File: config.mk
export PLATFORM = ihp-sg13g2
export DESIGN_NAME = multicycle_alu
export DESIGN_NICKNAME = d
export VERILOG_FILES = /design/src/rtl/alu_pkg.sv /design/src/rtl/mdu_iter.sv /design/src/rtl/multicycle_alu.sv
export SDC_FILE = /design/constraint.sdc
export NUM_CORES = 1
export LEC_CHECK = 0
export BUFFER_PORTS_ARGS = -buffer_cell sg13g2_buf_2
export CORE_MARGIN = 35
export CORE_UTILIZATION = 60
export DETAILED_ROUTE_END_ITERATION = 6
export PLACE_DENSITY = 0.8
export SLEW_MARGIN = 30
export SYNTH_ARGS = -nofsm -noshare
export SYNTH_HDL_FRONTEND = slang
export SYNTH_SLANG_ARGS = --single-unit
File: constraint.sdc
create_clock -name clk -period 7.99 [get_ports clk]
set_input_delay 0.799 -clock clk [delete_from_list [all_inputs] [get_ports clk]]
set_output_delay 0.799 -clock clk [all_outputs]
set_load 0.1 [all_outputs]
File: src/rtl/alu_pkg.sv
// Shared definitions for the multi-cycle ALU.
// Holds the 4-bit opcode constants and the control FSM state encoding.
// The RTL and the testbench both import this package.
package alu_pkg;

  localparam logic [3:0] OP_AND   = 4'b0000;
  localparam logic [3:0] OP_OR    = 4'b0001;
  localparam logic [3:0] OP_ADD   = 4'b0010;
  localparam logic [3:0] OP_SLL   = 4'b0011;
  localparam logic [3:0] OP_SRL   = 4'b0100;
  localparam logic [3:0] OP_SRA   = 4'b0101;
  localparam logic [3:0] OP_SUB   = 4'b0110;
  localparam logic [3:0] OP_SLT   = 4'b0111;
  localparam logic [3:0] OP_MULTU = 4'b1000;
  localparam logic [3:0] OP_DIVU  = 4'b1001;
  localparam logic [3:0] OP_XOR   = 4'b1010;
  localparam logic [3:0] OP_NOR   = 4'b1100;

  typedef enum logic [1:0] {
    ST_IDLE = 2'd0,
    ST_MUL  = 2'd1,
    ST_DIV  = 2'd2,
    ST_DONE = 2'd3
  } state_e;

endpackage

File: src/rtl/mdu_iter.sv
// Iterative unsigned multiply / divide datapath.
// One shared accumulator (acc_q), one shift register (sr_q), the latched
// B operand (op_q) and an iteration counter (cnt_q).
//   multiply: radix-2 shift-add; acc:sr ends as {hi, lo}
//   divide  : restoring; sr ends as quotient, acc as remainder
// Ports:
//   clk, rst_n    clock, async active-low reset (clears the counter)
//   load_i        capture a_i / b_i and restart the counter
//   step_i        perform one iteration this cycle
//   div_i         1 = divide step, 0 = multiply step
//   a_i, b_i      operands A and B
//   last_o        the current step is the final (WIDTH-th) one
//   hi_o, lo_o    value of {acc, sr} after the current step
module mdu_iter #(
  parameter int WIDTH   = 32,
  parameter int SHAMT_W = 5
) (
  input  logic             clk,
  input  logic             rst_n,
  input  logic             load_i,
  input  logic             step_i,
  input  logic             div_i,
  input  logic [WIDTH-1:0] a_i,
  input  logic [WIDTH-1:0] b_i,
  output logic             last_o,
  output logic [WIDTH-1:0] hi_o,
  output logic [WIDTH-1:0] lo_o
);

  logic [WIDTH-1:0]   acc_q, acc_d;
  logic [WIDTH-1:0]   sr_q, sr_d;
  logic [WIDTH-1:0]   op_q;
  logic [SHAMT_W-1:0] cnt_q;
  logic [WIDTH:0]     sum, shl, diff;

  always_comb begin
    acc_d = acc_q;
    sr_d  = sr_q;
    sum   = '0;
    shl   = '0;
    diff  = '0;
    if (div_i) begin
      // Shift the next dividend bit into the partial remainder, then try to
      // subtract the divisor; a set top bit of diff means it went negative.
      shl  = {acc_q, sr_q[WIDTH-1]};
      diff = shl - {1'b0, op_q};
      if (!diff[WIDTH]) begin
        acc_d = diff[WIDTH-1:0];
        sr_d  = {sr_q[WIDTH-2:0], 1'b1};
      end else begin
        acc_d = shl[WIDTH-1:0];
        sr_d  = {sr_q[WIDTH-2:0], 1'b0};
      end
    end else begin
      // Add B when the current multiplier LSB is set, then shift the
      // WIDTH+1-bit sum right into the acc:sr pair.
      sum  = {1'b0, acc_q} + (sr_q[0] ? {1'b0, op_q} : {(WIDTH+1){1'b0}});
      acc_d = sum[WIDTH:1];
      sr_d  = {sum[0], sr_q[WIDTH-1:1]};
    end
  end

  // Data registers need no reset: they are always loaded before use.
  always_ff @(posedge clk) begin
    if (load_i) begin
      acc_q <= '0;
      sr_q  <= a_i;
      op_q  <= b_i;
    end else if (step_i) begin
      acc_q <= acc_d;
      sr_q  <= sr_d;
    end
  end

  always_ff @(posedge clk or negedge rst_n) begin
    if (!rst_n) begin
      cnt_q <= '0;
    end else if (load_i) begin
      cnt_q <= '0;
    end else if (step_i) begin
      cnt_q <= cnt_q + 1'b1;
    end
  end

  assign last_o = (cnt_q == SHAMT_W'(WIDTH - 1));
  assign hi_o   = acc_d;
  assign lo_o   = sr_d;

endmodule

File: src/rtl/multicycle_alu.sv
// Multi-cycle ALU: single-cycle logic/arithmetic/shift ops computed inline,
// MULTU and DIVU executed over WIDTH cycles by mdu_iter.
// Ports:
//   clk, rst_n          clock, async active-low reset
//   start               operation request, taken only while ready=1
//   alu_cnt             4-bit opcode (alu_pkg OP_*)
//   input1, input2      operands A and B
//   shamt               shift amount for SLL/SRL/SRA (shifts B)
//   ready               a start is accepted this cycle (IDLE or DONE)
//   valid               one-cycle pulse: result/zero/hi/lo just updated
//   result, zero        ALU result and (result == 0)
//   hi, lo              MULTU product halves / DIVU remainder and quotient
module multicycle_alu
  import alu_pkg::*;
#(
  parameter int WIDTH   = 32,
  parameter int SHAMT_W = 5
) (
  input  logic               clk,
  input  logic               rst_n,
  input  logic               start,
  input  logic [3:0]         alu_cnt,
  input  logic [WIDTH-1:0]   input1,
  input  logic [WIDTH-1:0]   input2,
  input  logic [SHAMT_W-1:0] shamt,
  output logic               ready,
  output logic               valid,
  output logic [WIDTH-1:0]   result,
  output logic               zero,
  output logic [WIDTH-1:0]   hi,
  output logic [WIDTH-1:0]   lo
);

  state_e           state_q, state_d, accept_st;
  logic             accept, is_mul, is_div, div_by_zero;
  logic             mdu_step, mdu_last;
  logic [WIDTH-1:0] mdu_hi, mdu_lo;
  logic [WIDTH-1:0] alu_res;
  logic [WIDTH-1:0] result_q, result_d, hi_q, hi_d, lo_q, lo_d;
  logic             zero_q, zero_d;

  assign accept      = ready && start;
  assign is_mul      = (alu_cnt == OP_MULTU);
  assign is_div      = (alu_cnt == OP_DIVU);
  assign div_by_zero = is_div && (input2 == '0);
  assign mdu_step    = (state_q == ST_MUL) || (state_q == ST_DIV);

  // Single-cycle ALU
  always_comb begin
    alu_res = '0;
    case (alu_cnt)
      OP_AND: alu_res = input1 & input2;
      OP_OR:  alu_res = input1 | input2;
      OP_ADD: alu_res = input1 + input2;
      OP_SLL: alu_res = input2 << shamt;
      OP_SRL: alu_res = input2 >> shamt;
      OP_SRA: alu_res = $signed(input2) >>> shamt;
      OP_SUB: alu_res = input1 - input2;
      OP_SLT: alu_res = {{(WIDTH-1){1'b0}}, ($signed(input1) < $signed(input2))};
      OP_XOR: alu_res = input1 ^ input2;
      OP_NOR: alu_res = ~(input1 | input2);
      default: alu_res = '0;
    endcase
  end

  mdu_iter #(
    .WIDTH  (WIDTH),
    .SHAMT_W(SHAMT_W)
  ) u_mdu (
    .clk   (clk),
    .rst_n (rst_n),
    .load_i(accept && (is_mul || is_div)),
    .step_i(mdu_step),
    .div_i (state_q == ST_DIV),
    .a_i   (input1),
    .b_i   (input2),
    .last_o(mdu_last),
    .hi_o  (mdu_hi),
    .lo_o  (mdu_lo)
  );

  // FSM: state register
  always_ff @(posedge clk or negedge rst_n) begin
    if (!rst_n) state_q <= ST_IDLE;
    else        state_q <= state_d;
  end

  // FSM: next state
  always_comb begin
    if (is_mul)                     accept_st = ST_MUL;
    else if (is_div && !div_by_zero) accept_st = ST_DIV;
    else                            accept_st = ST_DONE;

    state_d = state_q;
    case (state_q)
      ST_IDLE: if (start) state_d = accept_st;
      ST_MUL:  if (mdu_last) state_d = ST_DONE;
      ST_DIV:  if (mdu_last) state_d = ST_DONE;
      ST_DONE: state_d = start ? accept_st : ST_IDLE;
      default: state_d = ST_IDLE;
    endcase
  end

  // FSM: outputs
  always_comb begin
    ready = (state_q == ST_IDLE) || (state_q == ST_DONE);
    valid = (state_q == ST_DONE);
  end

  // Result registers: written on acceptance of a single-cycle op (including
  // DIVU by zero) or on the final MDU step, otherwise held.
  always_comb begin
    result_d = result_q;
    zero_d   = zero_q;
    hi_d     = hi_q;
    lo_d     = lo_q;
    if (accept) begin
      if (div_by_zero) begin
        hi_d     = input1;
        lo_d     = '1;
        result_d = '1;
        zero_d   = 1'b0;
      end else if (!is_mul && !is_div) begin
        result_d = alu_res;
        zero_d   = (alu_res == '0);
      end
    end else if (mdu_step && mdu_last) begin
      hi_d     = mdu_hi;
      lo_d     = mdu_lo;
      result_d = mdu_lo;
      zero_d   = (mdu_lo == '0);
    end
  end

  always_ff @(posedge clk or negedge rst_n) begin
    if (!rst_n) begin
      result_q <= '0;
      zero_q   <= 1'b1;
      hi_q     <= '0;
      lo_q     <= '0;
    end else begin
      result_q <= result_d;
      zero_q   <= zero_d;
      hi_q     <= hi_d;
      lo_q     <= lo_d;
    end
  end

  assign result = result_q;
  assign zero   = zero_q;
  assign hi     = hi_q;
  assign lo     = lo_q;

endmodule

## Word-level counts from Yosys, hierarchy flattened

Index checks and enable logic that the tools add are counted.

| storage, ports and cells | value |
|---|---|
| word-level logic and storage cells | 93 |
| memory bits (writable) | 0 |
| bits in read-only memories | 0 |
| output and inout bits | 99 |
| flip-flop bits (word level) | 200 |
| latch bits | 0 |
| input port bits | 76 |
| memories | 0 |

| operators by class | value |
|---|---|
| divide/modulo/power cells | 0 |
| shift-type cells | 3 |
| add/sub/neg operators | 5 |
| magnitude comparators | 1 |
| multipliers | 0 |
| equal/unequal tests | 19 |
| reductions and logical operators | 23 |
| muxes and demuxes | 29 |
| bitwise operators | 4 |

Operator list:

| cell | number |
|---|---|
| $mux 32 | 15 |
| $pmux 32 s10 | 1 |
| $logic_not 32->1 | 3 |
| $add 32x33->33 | 1 |
| $sub 33x32->33 | 1 |
| $add 32x32->32 | 1 |
| $and 32x32->32 | 1 |
| $lt 32x32->1 | 1 |
| $not 32->32 | 1 |
| $or 32x32->32 | 1 |
| $shl 32x5->32 | 1 |
| $shr 32x5->32 | 1 |
| $sshr 32x5->32 | 1 |
| $sub 32x32->32 | 1 |
| $xor 32x32->32 | 1 |
| $eq 4x3->1 const B | 4 |
| $eq 4x4->1 const B | 4 |
| $mux 5 | 2 |
| $eq 4x2->1 const B | 2 |
| $mux 2 | 4 |
| $logic_and 1x1->1 | 6 |
| $mux 1 | 6 |
| $pmux 2 s3 | 1 |
| $reduce_and 2->1 | 3 |
| 14 further kinds | 21 |

## Logic depth before layout (Yosys ltp)

Gate-level depths: netlist (run 1).

| logic depth | value |
|---|---|
| word-level depth | 8 |
| mapped depth | 24 |
| gate-level depth less buffers | 17 |

## Cells and area by module

A second synthesis (run 1) with hierarchy kept.

| second synthesis, totals | value |
|---|---|
| cells, all modules | 3756 |
| area total of the unflattened synthesis | 45653.2 um2 |

Modules (own cells, without submodules):

| module | area an instance (um2) | sequential area each (um2) | times used | cells each |
|---|---|---|---|---|
| multicycle_alu | 25983.0 | 4849.9 | 1 | 2163 |
| mdu_iter | 19670.2 | 4947.9 | 1 | 1593 |

## Worst setup path before layout (run 1)

No wires, ideal clock.

| timing path | value |
|---|---|
| path kind | input to register |
| from | input port input2[12] |
| to | register zero_q, in the netlist zero |
| slack | 4.625 ns |
| required time | 7.864 ns |
| arrival time | 3.239 ns |
| cell stages on the path | 20 |
| cells stage by stage | buf_8 nor2b_2 buf_4 nor2_1 or3_1 nand3b_1 or4_2 nand4_1 a221oi_1 or4_2 a221oi_1 o21ai_1 a221oi_1 buf_4 nor2b_1 mux2_1 a221oi_1 nand2_2 nor4_2 a21oi_2 |

| on the way | value |
|---|---|
| longest elaborated chain between the ends | 7 |

RTL lines:

| element | line | text |
|---|---|---|
| start, declared | multicycle_alu.sv:24 | `input logic [WIDTH-1:0] input2,` |
| parallel branches: the longest is 7 deep, another holds $sub 32x32->32 | - |  |
| end signal, assigned | multicycle_alu.sv:143 | `zero_q <= zero_d;` |
| end, declared | multicycle_alu.sv:40 | `logic zero_q, zero_d;` |

Parallel ways; which one is timed is not known. The select of a mux whose other input is x is not followed.
A chain may end at the register's enable or synchronous reset.

## Worst setup path after layout (run 1)

| timing path | value |
|---|---|
| from | input port shamt[0] |
| to | register zero_q, in the netlist zero |

| on the way | value |
|---|---|
| longest elaborated chain between the ends | 6 |

RTL lines:

| element | line | text |
|---|---|---|
| start, declared | multicycle_alu.sv:25 | `input logic [SHAMT_W-1:0] shamt,` |
| $sshr 32x5->32 (tied with other cells) | multicycle_alu.sv:57 | `OP_SRA: alu_res = $signed(input2) >>> shamt;` |
| $pmux 32 s10 * | multicycle_alu.sv:51 | `case (alu_cnt)` |
| $logic_not 32->1 * | multicycle_alu.sv:125 | `zero_d = (alu_res == '0);` |
| $mux 1 * | multicycle_alu.sv:123 | `end else if (!is_mul && !is_div) begin` |
| $mux 1 * | multicycle_alu.sv:118 | `if (div_by_zero) begin` |
| $mux 1 * | multicycle_alu.sv:117 | `if (accept) begin` |

Mark *: on every way between the ends. The rest lies on a longest branch, timed or not. The select of a mux whose other input is x is not followed.

==> flow_summary.json, run 1 <==
{
  "status": "finished with violations",
  "violations": "max-fanout violations",
  "synthSimpleGateAreaFrac_pct": 25.3,
  "initial_core_util_pct": 60.8,
  "min_from": "u_mdu.op_q[4]$_DFFE_PP_",
  "port_buffers": 174,
  "power.leakage_nw": 1730,
  "grt_usage_pct": 14.4,
  "postCtsSetupRepairBufs": 0,
  "worstReg2RegEnd": "hi[9]$_DFFE_PN0P_",
  "busiest_layer": "Metal2",
  "hold_violations": 0,
  "drive_above_1_share_pct": 6.60,
  "tritoncts": "done",
  "dieHeight_um": 334,
  "ys_seq_area_share_pct": 23.4,
  "whs_ns": 0.298,
  "coreArea_mm2": 0.0689,
  "num_vias": 27809,
  "r2r_start": "u_mdu.sr_q[31]$_DFFE_PP_",
  "cts_root_buf": "buf_8",
  "die_width_um": 334,
  "grt_use_metal3_pct": 22.3,
  "drtPass1Iterations": 6,
  "grt_pass1_wl_um": 189000,
  "rsz0062_at_grt": "no",
  "maxCapViolations": 0,
  "synth_xor_area_share_pct": 6.11,
  "die_area_mm2": 0.112,
  "crit_required_ns": 8.26,
  "ys.flop_type": "dfrbpq_1",
  "fmax_mhz": 242,
  "min_period_over_period_pct": 51.6,
  "grt_max_degree": 17,
  "grtUsagemetal2_pct": 33.5,
  "dp_hpwl_um": 107000,
  "grt_pass1_vias": 25292,
  "cts.sinks": 200,
  "synthesis.area_mm2": 0.0418,
  "rrSetupSlack_ns": 4.05,
  "synthCells": 3446,
  "io_pins": 175,
  "arrival_ns": 4.39,
  "drc": 0,
  "postRouteAntennaNets": 0,
  "hold-path-endpoint": "u_mdu.op_q[4]$_DFFE_PP_",
  "ir_drop_mv": 5.80,
  "ff2ff_path_depth": 20,
  "drtIter0Drc": 3256,
  "synth_comb_area_leader": "compound AO/OA/AOI/OAI gates",
  "cp_max_fo": 7,
  "viasPerCell": 7.55,
  "synth_seq_cells": 200,
  "htree_levels": 5,
  "taps": 0,
  "drv_fanout": 1,
  "endpoint_kind": "register",
  "tightestPinTransition_ns": 0.659,
  "min_path_cells": 2,
  "setup_violations": 0,
  "synth_mux_area_share_pct": 8.78,
  "slew_headroom_pct": 73.7,
  "holdBufCountCts": 0,
  "cts-buffers-inserted": 49,
  "cts.reportedPaths.clkPinSlew_ns": 0.03,
  "drv_slew": 0,
  "gp_congestion": 0.669,
  "area_delta_synth_final_pct": 6.53,
  "antenna_found_initial": 1,
  "synthTopCellsByArea": "dfrbpq_1 (23%), o21ai_1 (9.2%), a21oi_1 (6.6%)",
  "critPathLaunchType": "input pin",
  "nNetsFinal": 3753,
  "ctsResizeCount": 0,
  "wirelength_um": 129000,
  "period_minus_slack_ns": 4.12,
  "skew_ns": 0.0172,
  "synth_top_cell_area_share_pct": 23.4,
  "p_per_area_mw_per_mm2": 168,
  "wl_per_cell_um": 35.0,
  "crit_type": "input pin to register",
  "grt.overflow.total": 0,
  "row_count": 69,
  "syn_avg_cell_area_um2": 12.1,
  "min_path_type": "register to register",
  "synth_compound_area_share_pct": 25.3,
  "insertion_delay_ns": 0.39,
  "yosysTopAreaCell": "dfrbpq_1",
  "synth_warnings": 1,
  "setup_tns_ns": 0,
  "crit_start": "shamt[0]",
  "synth.distinct_cells": 40,
  "cts.path.max_buffers": 3,
  "use_metal4_pct": 2.86
}
==> placed cells by master, fill, tap and decap left out, drive strengths merged, types with 24 or more instances in the layout <==
master	count
xor2	62
buf	586
nor2	353
mux4	35
and2	78
xnor2	114
a221oi	102
or2	45
tiehi	96
mux2	129
a21o	78
and3	37
o21ai	424
dfrbpq	200
nor3	74
nor4	40
a21oi	308
nand2	316
nand4	24
inv	175
nor2b	43
nand2b	71
a22oi	134
nand3	106
==> Yosys cell counts (all sizes together) (43+ instances only) <==
master,count
a221oi,102
a22oi,134
and2,78
nor2b,43
o21ai,424
xnor2,114
buf,452
or2,45
dfrbpq,200
a21oi,308
mux2,129
nor3,74
nand2b,71
xor2,62
nand2,316
nor2,353
a21o,78
inv,167
nand3,106
==> flip-flops by register name (all words and copies together), names as in the netlist <==
signal and count:
zero 1, u_mdu.acc_q 32, hi 32, lo 32
u_mdu.sr_q 32, result 32, u_mdu.cnt_q 5, u_mdu.op_q 32
state_q 2
==> metrics by stage <==
step | total power [mW] | util, % | instances | instance area [µm²] | worst slack, ns
4_1_cts | 7.39 | 64.7 | 3683 | 44600 | 4.02
2_1_floorplan | 5.50 | - | 3541 | 42500 | 4.63
3_3_place_gp | 6.33 | 62.5 | 3626 | 43000 | 3.65
5_1_grt | 7.86 | 64.7 | 3684 | 44600 | 3.66
3_5_place_dp | 6.45 | 62.5 | 3626 | 43000 | 3.58
6_report | 7.47 | 64.7 | 3684 | 44600 | 3.87
==> worst max-delay path by stage <==
| stage | endpoint | slack, ns | cells past startpoint |
|---|---|---|---|
| after floorplan | zero$_DFFE_PN1P_ | 4.63 | 20 |
| after global placement | zero$_DFFE_PN1P_ | 3.65 | 23 |
| after detailed placement | zero$_DFFE_PN1P_ | 3.58 | 21 |
| after CTS | zero$_DFFE_PN1P_ | 4.02 | 21 |
| after global routing | hi[9]$_DFFE_PN0P_ | 3.66 | 20 |
| final | zero$_DFFE_PN1P_ | 3.87 | 21 |
==> power breakdown <==
| group | switching [mW] | total [mW] | internal (mW) |
|---|---|---|---|
| logic | 2.95 | 4.29 | 1.34 |
| clock network | 0.324 | 0.924 | 0.598 |
| registers | 0.269 | 2.26 | 1.99 |
| total | 3.54 | 7.47 | 3.93 |
==> layer usage <==
layer   share of wire, %  routed length (µm)
Metal4                15               19100
Metal3                42               54500
Metal2                41               53300
Metal5               1.5                1930
==> layout make-up <==
cell class / count / area (µm²)
multi-input combinational: 2626 / 27400
fill: 3704 / 24300
sequential: 200 / 9800
timing repair buffer: 537 / 4210
clock buffer: 49 / 1500
inverter: 167 / 914
tie: 96 / 697
clock inverter: 8 / 43.5
antenna: 1 / 5.44
==> kinds of logic (layout without fill, tap and decap cells) <==
family | count (synthesis) | in the layout
simple gates | 1240 | 1240
compound gates | 1046 | 1046
buf+inv | 619 | 761
flops | 200 | 200
xor+xnor | 176 | 176
mux | 164 | 164
other cells | 1 | 97
==> critical path: stages <==
cell     delay (ns)
buf_2          0.14
buf_1          0.24
buf_1          0.22
buf_1          0.19
buf_1          0.22
buf_1          0.24
mux2_1         0.22
mux2_1         0.14
mux2_1         0.17
mux4_1         0.22
nand2_1        0.06
nand4_1        0.20
nor2_1         0.12
and3_1         0.14
and4_1         0.21
and2_1         0.11
and4_1         0.16
and4_1         0.17
nand4_1        0.16
nor4_2         0.18
a21oi_2        0.08
Note: power is estimated with default switching activity, not from simulation.
==> run 2, diff against run 1 <==
--- a/config.mk
+++ b/config.mk
@@ -7,9 +7,9 @@
 export LEC_CHECK = 0
 export BUFFER_PORTS_ARGS = -buffer_cell sg13g2_buf_2
 export CORE_MARGIN = 35
-export CORE_UTILIZATION = 60
+export CORE_UTILIZATION = 58
 export DETAILED_ROUTE_END_ITERATION = 6
-export PLACE_DENSITY = 0.8
+export PLACE_DENSITY = 0.81
 export SLEW_MARGIN = 30
 export SYNTH_ARGS = -nofsm -noshare
 export SYNTH_HDL_FRONTEND = slang
==> constraint.sdc (replaced) <==
create_clock -name clk -period 3.4 [get_ports clk]
set_input_delay 0.34 -clock clk [delete_from_list [all_inputs] [get_ports clk]]
set_output_delay 0.34 -clock clk [all_outputs]
set_load 0.1 [all_outputs]
==> flow_summary.json, run 2 (same netlist as run 1, synthesis figures left out) <==
{
  "critPathLaunchType": "register",
  "pwr-share-seq_pct": 30.0,
  "worstReg2RegEnd": "hi[9]$_DFFE_PN0P_",
  "skew_ns": 0.0107,
  "dp_hpwl_um": 108000,
  "io_pins": 175,
  "combinationalPowerShare_pct": 57.7,
  "wirelength_um": 131000,
  "nNetsFinal": 3823,
  "insertion_delay_ns": 0.38,
  "num_vias": 28213,
  "row_count": 70,
  "period_minus_slack_ns": 3.26,
  "grt_usage_pct": 14.1,
  "fmax_mhz": 307,
  "port_buffers": 174,
  "dpl.cell_count": 3681,
  "drv_slew": 0,
  "area_delta_synth_final_pct": 7.98,
  "finalCoreUtilization_pct": 63.6,
  "antenna_found_initial": 1,
  "slew_headroom_pct": 75.3,
  "dieHeight_um": 339,
  "die_area_mm2": 0.115,
  "cp_max_fo": 7,
  "drive_above_1_share_pct": 7.17,
  "gp_congestion": 0.687,
  "postRouteAntennaNets": 0,
  "wl_per_cell_um": 34.9,
  "fin_cells": 3754,
  "drc": 0,
  "power.leakage_nw": 1850,
  "hold-path-endpoint": "u_mdu.op_q[5]$_DFFE_PP_",
  "hold_violations": 0,
  "drv_fanout": 1,
  "crit_type": "register to register",
  "cts_root_buf": "buf_8",
  "ir_drop_mv": 18.4,
  "coreArea_mm2": 0.0710,
  "cts.path.max_buffers": 3,
  "cts.reportedPaths.clkPinSlew_ns": 0.03,
  "final_cell_mix": "o21ai_1 (424), buf_1 (413), nor2_1 (350), nand2_1 (315), a21oi_1 (303)",
  "grt_max_degree": 17,
  "endpoint_kind": "register",
  "die_width_um": 339,
  "cts.sinks": 200,
  "grt_pass1_vias": 25558,
  "taps": 0,
  "violations": "max-fanout violations",
  "min_path_type": "input pin to register",
  "r2r_start": "u_mdu.acc_q[1]$_SDFFE_PP0P_",
  "arrival_ns": 3.51,
  "p_int_mw": 9.37,
  "rrSetupSlack_ns": 0.14,
  "tightestPinTransition_ns": 0.619,
  "layout_commonest_cell": "o21ai_1",
  "min_from": "input2[5]",
  "switching_share_pct": 47.2,
  "drtIter0Drc": 3269,
  "setup_violations": 0,
  "p_total_mw": 17.8,
  "min_path_cells": 3,
  "tritoncts": "done",
  "initial_core_util_pct": 58.9,
  "p_per_area_mw_per_mm2": 393,
  "htree_levels": 5,
  "crit_start": "u_mdu.acc_q[1]$_SDFFE_PP0P_",
  "p_switching_mw": 8.38,
  "min_period_over_period_pct": 95.7,
  "grt.overflow.total": 0,
  "cts-buffers-inserted": 49,
  "grt_pass1_wl_um": 190000,
  "status": "finished with violations",
  "p_clk_share_pct": 12.3,
  "maxCapViolations": 0,
  "drtPass1Iterations": 5,
  "viasPerCell": 7.52,
  "crit_required_ns": 3.65,
  "ff2ff_path_depth": 19
}
run 2: cell types whose count changed in the layout (fill, tap and decap cells not counted), moves of 2 or more:
| cell | delta |
|---|---|
| dfrbpq_1 | -2 |
| buf_8 | +2 |
| dfrbpq_2 | +2 |
| buf_4 | +2 |
| buf_1 | +50 |
| buf_2 | +16 |
run 2: repair_timing:
action                                  4_1_cts  5_1_grt
hold buffers                                  0        0
resized for setup                             0        7
endpoints found under the setup margin        1       57
gates cloned                                  0        0
setup buffers                                 2       13
pin swaps                                     1        9
run 2: routing by layer:
metal | wire (µm) | share of wire (%) | global-route usage (%)
Metal2 | 54600 | 42 | 32.3
Metal3 | 55300 | 42 | 21.7
Metal4 | 19300 | 15 | 3.37
Metal5 | 1840 | 1.4 | 0.208
run 2: how the worst max path moves through the flow:
stage                               endpoint  slack (ns)  cells past startpoint
after global placement      zero$_DFFE_PN1P_        0.10                     18
final                      hi[9]$_DFFE_PN0P_        0.14                     19
after CTS                 hi[18]$_DFFE_PN0P_        0.07                     18
after floorplan             zero$_DFFE_PN1P_        0.49                     20
after detailed placement  hi[18]$_DFFE_PN0P_        0.03                     18
after global routing       hi[9]$_DFFE_PN0P_       -0.04                     20
run 2: cell type report:
type / instances / area (µm²)
tie cells: 96 / 697
flip-flops and latches: 200 / 9800
multi-input cells: 2626 / 27400
inverters: 167 / 914
repair buffers: 607 / 4800
diodes: 1 / 5.44
fillers: 3817 / 25800
clock buffers: 49 / 1500
clock inverters: 8 / 43.5
run 2: critical path, cell delays in order (launching register included):
cell and delay (ns):
dfrbpq_1 0.25, nand2b_1 0.14, nand3_1 0.10, nand4_1 0.16, nand4_1 0.11, nand3_1 0.20
a221oi_1 0.31, nor3_2 0.11, o21ai_1 0.22, nor2_2 0.10, a221oi_1 0.20, nor3_1 0.10
o21ai_1 0.07, and4_2 0.27, buf_2 0.13, buf_1 0.15, nor2_1 0.08, xor2_1 0.11
o21ai_1 0.18, a221oi_1 0.11
run 2: power by group through the flow:
stage	sequential (mW)	combinational, mW	clock (mW)
global placement	5.29	9.57	0
CTS	5.31	9.88	2.17
finish	5.33	10.3	2.18
global route	5.42	10.9	2.27
detailed placement	5.34	9.80	0
floorplan	6.64	6.28	0
run 2: through the flow:
stage	hold slack, ns	setup TNS (ns)	setup slack (ns)	instance area [µm²]
after floorplan	0.265	0	0.494	42500
after global placement	0.279	0	0.102	43500
after detailed placement	0.279	0	0.0301	43500
after CTS	0.149	0	0.0688	45100
after global routing	0.140	-0.120	-0.0391	45200
final	0.182	0	0.145	45200
==> run 3, diff against run 2 <==
--- a/config.mk
+++ b/config.mk
@@ -5,9 +5,10 @@
 export SDC_FILE = /design/constraint.sdc
 export NUM_CORES = 1
 export LEC_CHECK = 0
+export ABC_AREA = 1
 export BUFFER_PORTS_ARGS = -buffer_cell sg13g2_buf_2
 export CORE_MARGIN = 35
-export CORE_UTILIZATION = 58
+export CORE_UTILIZATION = 57
 export DETAILED_ROUTE_END_ITERATION = 6
 export PLACE_DENSITY = 0.81
 export SLEW_MARGIN = 30
==> flow_summary.json, run 3 <==
{
  "num_vias": 27664,
  "nNetsFinal": 4117,
  "io_pins": 175,
  "drive_above_1_share_pct": 13.8,
  "grt_usage_pct": 14.6,
  "layout_commonest_cell": "buf_1",
  "grt_max_degree": 17,
  "route.metal3.wl_um": 50300,
  "n_antenna_cell": 0,
  "crit_required_ns": 3.65,
  "synthCells": 3328,
  "antenna_found_initial": 0,
  "taps": 0,
  "synth.distinct_cells": 37,
  "cts.reportedPaths.clkPinSlew_ns": 0.03,
  "row_count": 66,
  "wl_per_cell_um": 30.9,
  "synthTopCellsByArea": "dfrbpq_1 (27%), nand2_1 (13%), o21ai_1 (9.0%)",
  "syn_avg_cell_area_um2": 11.0,
  "synthesis.area_mm2": 0.0366,
  "dp_slack_ns": -0.229,
  "slowest_stage": "dfrbpq_2",
  "area_delta_synth_final_pct": 19.7,
  "insertion_delay_ns": 0.39,
  "htree_levels": 5,
  "grt_pass1_wl_um": 176000,
  "initial_core_util_pct": 58.0,
  "cp_max_fo": 5,
  "slew_headroom_pct": 81.6,
  "drtPass1Iterations": 5,
  "synth.most_common_cell": "nand2_1",
  "skew_ns": 0.0171,
  "drv_fanout": 1,
  "violations": "max-fanout violations, negative setup slack",
  "period_minus_slack_ns": 3.68,
  "setup_violations": 66,
  "port_buffers": 174,
  "cts.sinks": 200,
  "wl_metal2_um": 52700,
  "min_period_over_period_pct": 108,
  "whs_ns": 0.197,
  "p_total_mw": 19.8,
  "fmax_mhz": 271,
  "cpMostUsedCell": "nand2_2",
  "drtIter0Drc": 3215,
  "tightestPinTransition_ns": 0.460,
  "crit_type": "register to register",
  "die_area_mm2": 0.105,
  "postRouteAntennaNets": 0,
  "synth_warnings": 1,
  "drv_slew": 0,
  "wirelength_um": 125000,
  "coreArea_mm2": 0.0631,
  "max_stage_delay_ns": 0.20,
  "cts_root_buf": "buf_8",
  "ys.flop_type": "dfrbpq_1",
  "dp_hpwl_um": 99800,
  "synth_seq_cells": 200,
  "power.leakage_nw": 1480,
  "gp_congestion": 0.640,
  "min_path_type": "input pin to asynchronous set/reset pin",
  "viasPerCell": 6.84,
  "dieHeight_um": 323,
  "final_cell_mix": "buf_1 (569), nand2_1 (553), inv_1 (397), o21ai_1 (362), nor2_1 (330)",
  "ys_seq_area_share_pct": 26.8,
  "status": "finished with violations",
  "die_width_um": 323,
  "dr_wl_metal4_um": 20400,
  "ir_drop_mv": 34.8,
  "top_layer": "Metal5",
  "tritoncts": "done",
  "cts.path.max_buffers": 3,
  "p_per_area_mw_per_mm2": 452,
  "hold_violations": 0,
  "critPathLaunchType": "register",
  "arrival_ns": 3.93,
  "drc": 0,
  "rsz0062_at_grt": "yes",
  "grt.overflow.total": 0,
  "endpoint_kind": "register",
  "yosysTopAreaCell": "dfrbpq_1",
  "holdBufCountCts": 0,
  "maxCapViolations": 0,
  "synth_top_cell_area_share_pct": 26.8,
  "fin_ws_ns": -0.283,
  "cts-buffers-inserted": 49,
  "setup_tns_ns": -6.65,
  "yosys-top-cells-count": "nand2_1 (637), inv_1 (390), o21ai_1 (362), nor2_1 (340), a21oi_1 (329)",
  "grt_pass1_vias": 24328
}
==> run 3: cell types whose count changed after synthesis, sizes merged, moves of 55 or more <==
| cell | previous run | this run |
|---|---|---|
| nand2 | 316 | 721 |
| inv | 167 | 410 |
| buf | 452 | 255 |
| nand3 | 106 | 199 |
| xnor2 | 114 | 29 |
| mux2 | 129 | 46 |
| a221oi | 102 | 21 |
| and2 | 78 | 11 |
| o21ai | 424 | 362 |
| xor2 | 62 | 7 |
==> run 3: final cells by class <==
type | count | area, µm²
Sequential cell | 200 | 9810
Multi-Input combinational cell | 2461 | 22500
Fill cell | 3178 | 19300
Inverter | 410 | 2310
Tie cell | 96 | 697
Clock buffer | 49 | 1500
Clock inverter | 8 | 43.5
Timing Repair Buffer | 823 | 6930
==> run 3: where the power goes <==
| group | switching (mW) | internal [mW] |
|---|---|---|
| Combinational | 8.31 | 3.87 |
| Sequential | 0.541 | 4.90 |
| Clock | 0.763 | 1.41 |
==> run 3: stage by stage <==
| step | instance area [µm²] | cells | util [%] |
|---|---|---|---|
| detailed placement | 40800 | 3888 | 64.6 |
| global route | 43800 | 4047 | 69.4 |
| floorplan | 37300 | 3423 | - |
| finish | 43800 | 4047 | 69.4 |
| global placement | 40800 | 3888 | 64.6 |
| CTS | 42900 | 4018 | 68.0 |
==> run 3: critical path: cells and delay by family, from the launching register on <==
| kind | cells | cell delay, ns |
|---|---|---|
| flip-flops | 1 | 0.20 |
| buffers and inverters | 3 | 0.20 |
| AND/OR/NAND/NOR | 31 | 2.73 |
| AO/OA/AOI/OAI | 4 | 0.40 |
==> run 3: final timing paths <==
kind / startpoint / end / slack [ns] / cells after the start
worst max register to register: u_mdu.sr_q[0]$_DFFE_PP_ / u_mdu.acc_q[31]$_SDFFE_PP0P_ / -0.28 / 38
max in group asynchronous: rst_n / result[8]$_DFFE_PN0P_ / 2.18 / 5
min in group clk: input2[11] / u_mdu.op_q[11]$_DFFE_PP_ / 0.20 / 3
worst min register to register: lo[21]$_DFFE_PN0P_ / lo[21]$_DFFE_PN0P_ / 0.29 / 2
worst max-delay path: u_mdu.sr_q[0]$_DFFE_PP_ / u_mdu.acc_q[31]$_SDFFE_PP0P_ / -0.28 / 38
worst min-delay path: rst_n / lo[29]$_DFFE_PN0P_ / 0.20 / 1
==> run 3: what timing repair did <==
action / CTS / global route
setup endpoints to repair: 54 / 70
gates cloned: 0 / 0
gates resized for setup: 21 / 142
pin swaps: 4 / 40
setup buffers: 73 / 50
==> run 3: cells by family after synthesis <==
family / Yosys count / synth area share, %
other: 1 / 0.0198
buffers and inverters: 666 / 13.0
flip-flops: 200 / 26.8
XOR/XNOR: 36 / 1.43
multiplexers: 46 / 2.28
AND/OR/NAND/NOR: 1531 / 34.3
AO/OA/AOI/OAI: 848 / 22.2
==> run 3: metal layers <==
metal   vias to the layer above  global-route usage, %
Metal1                    12381                      -
Metal2                    12454                   35.1
Metal3                     2669                   21.8
Metal4                      160                   2.74
Metal5                        -                  0.299
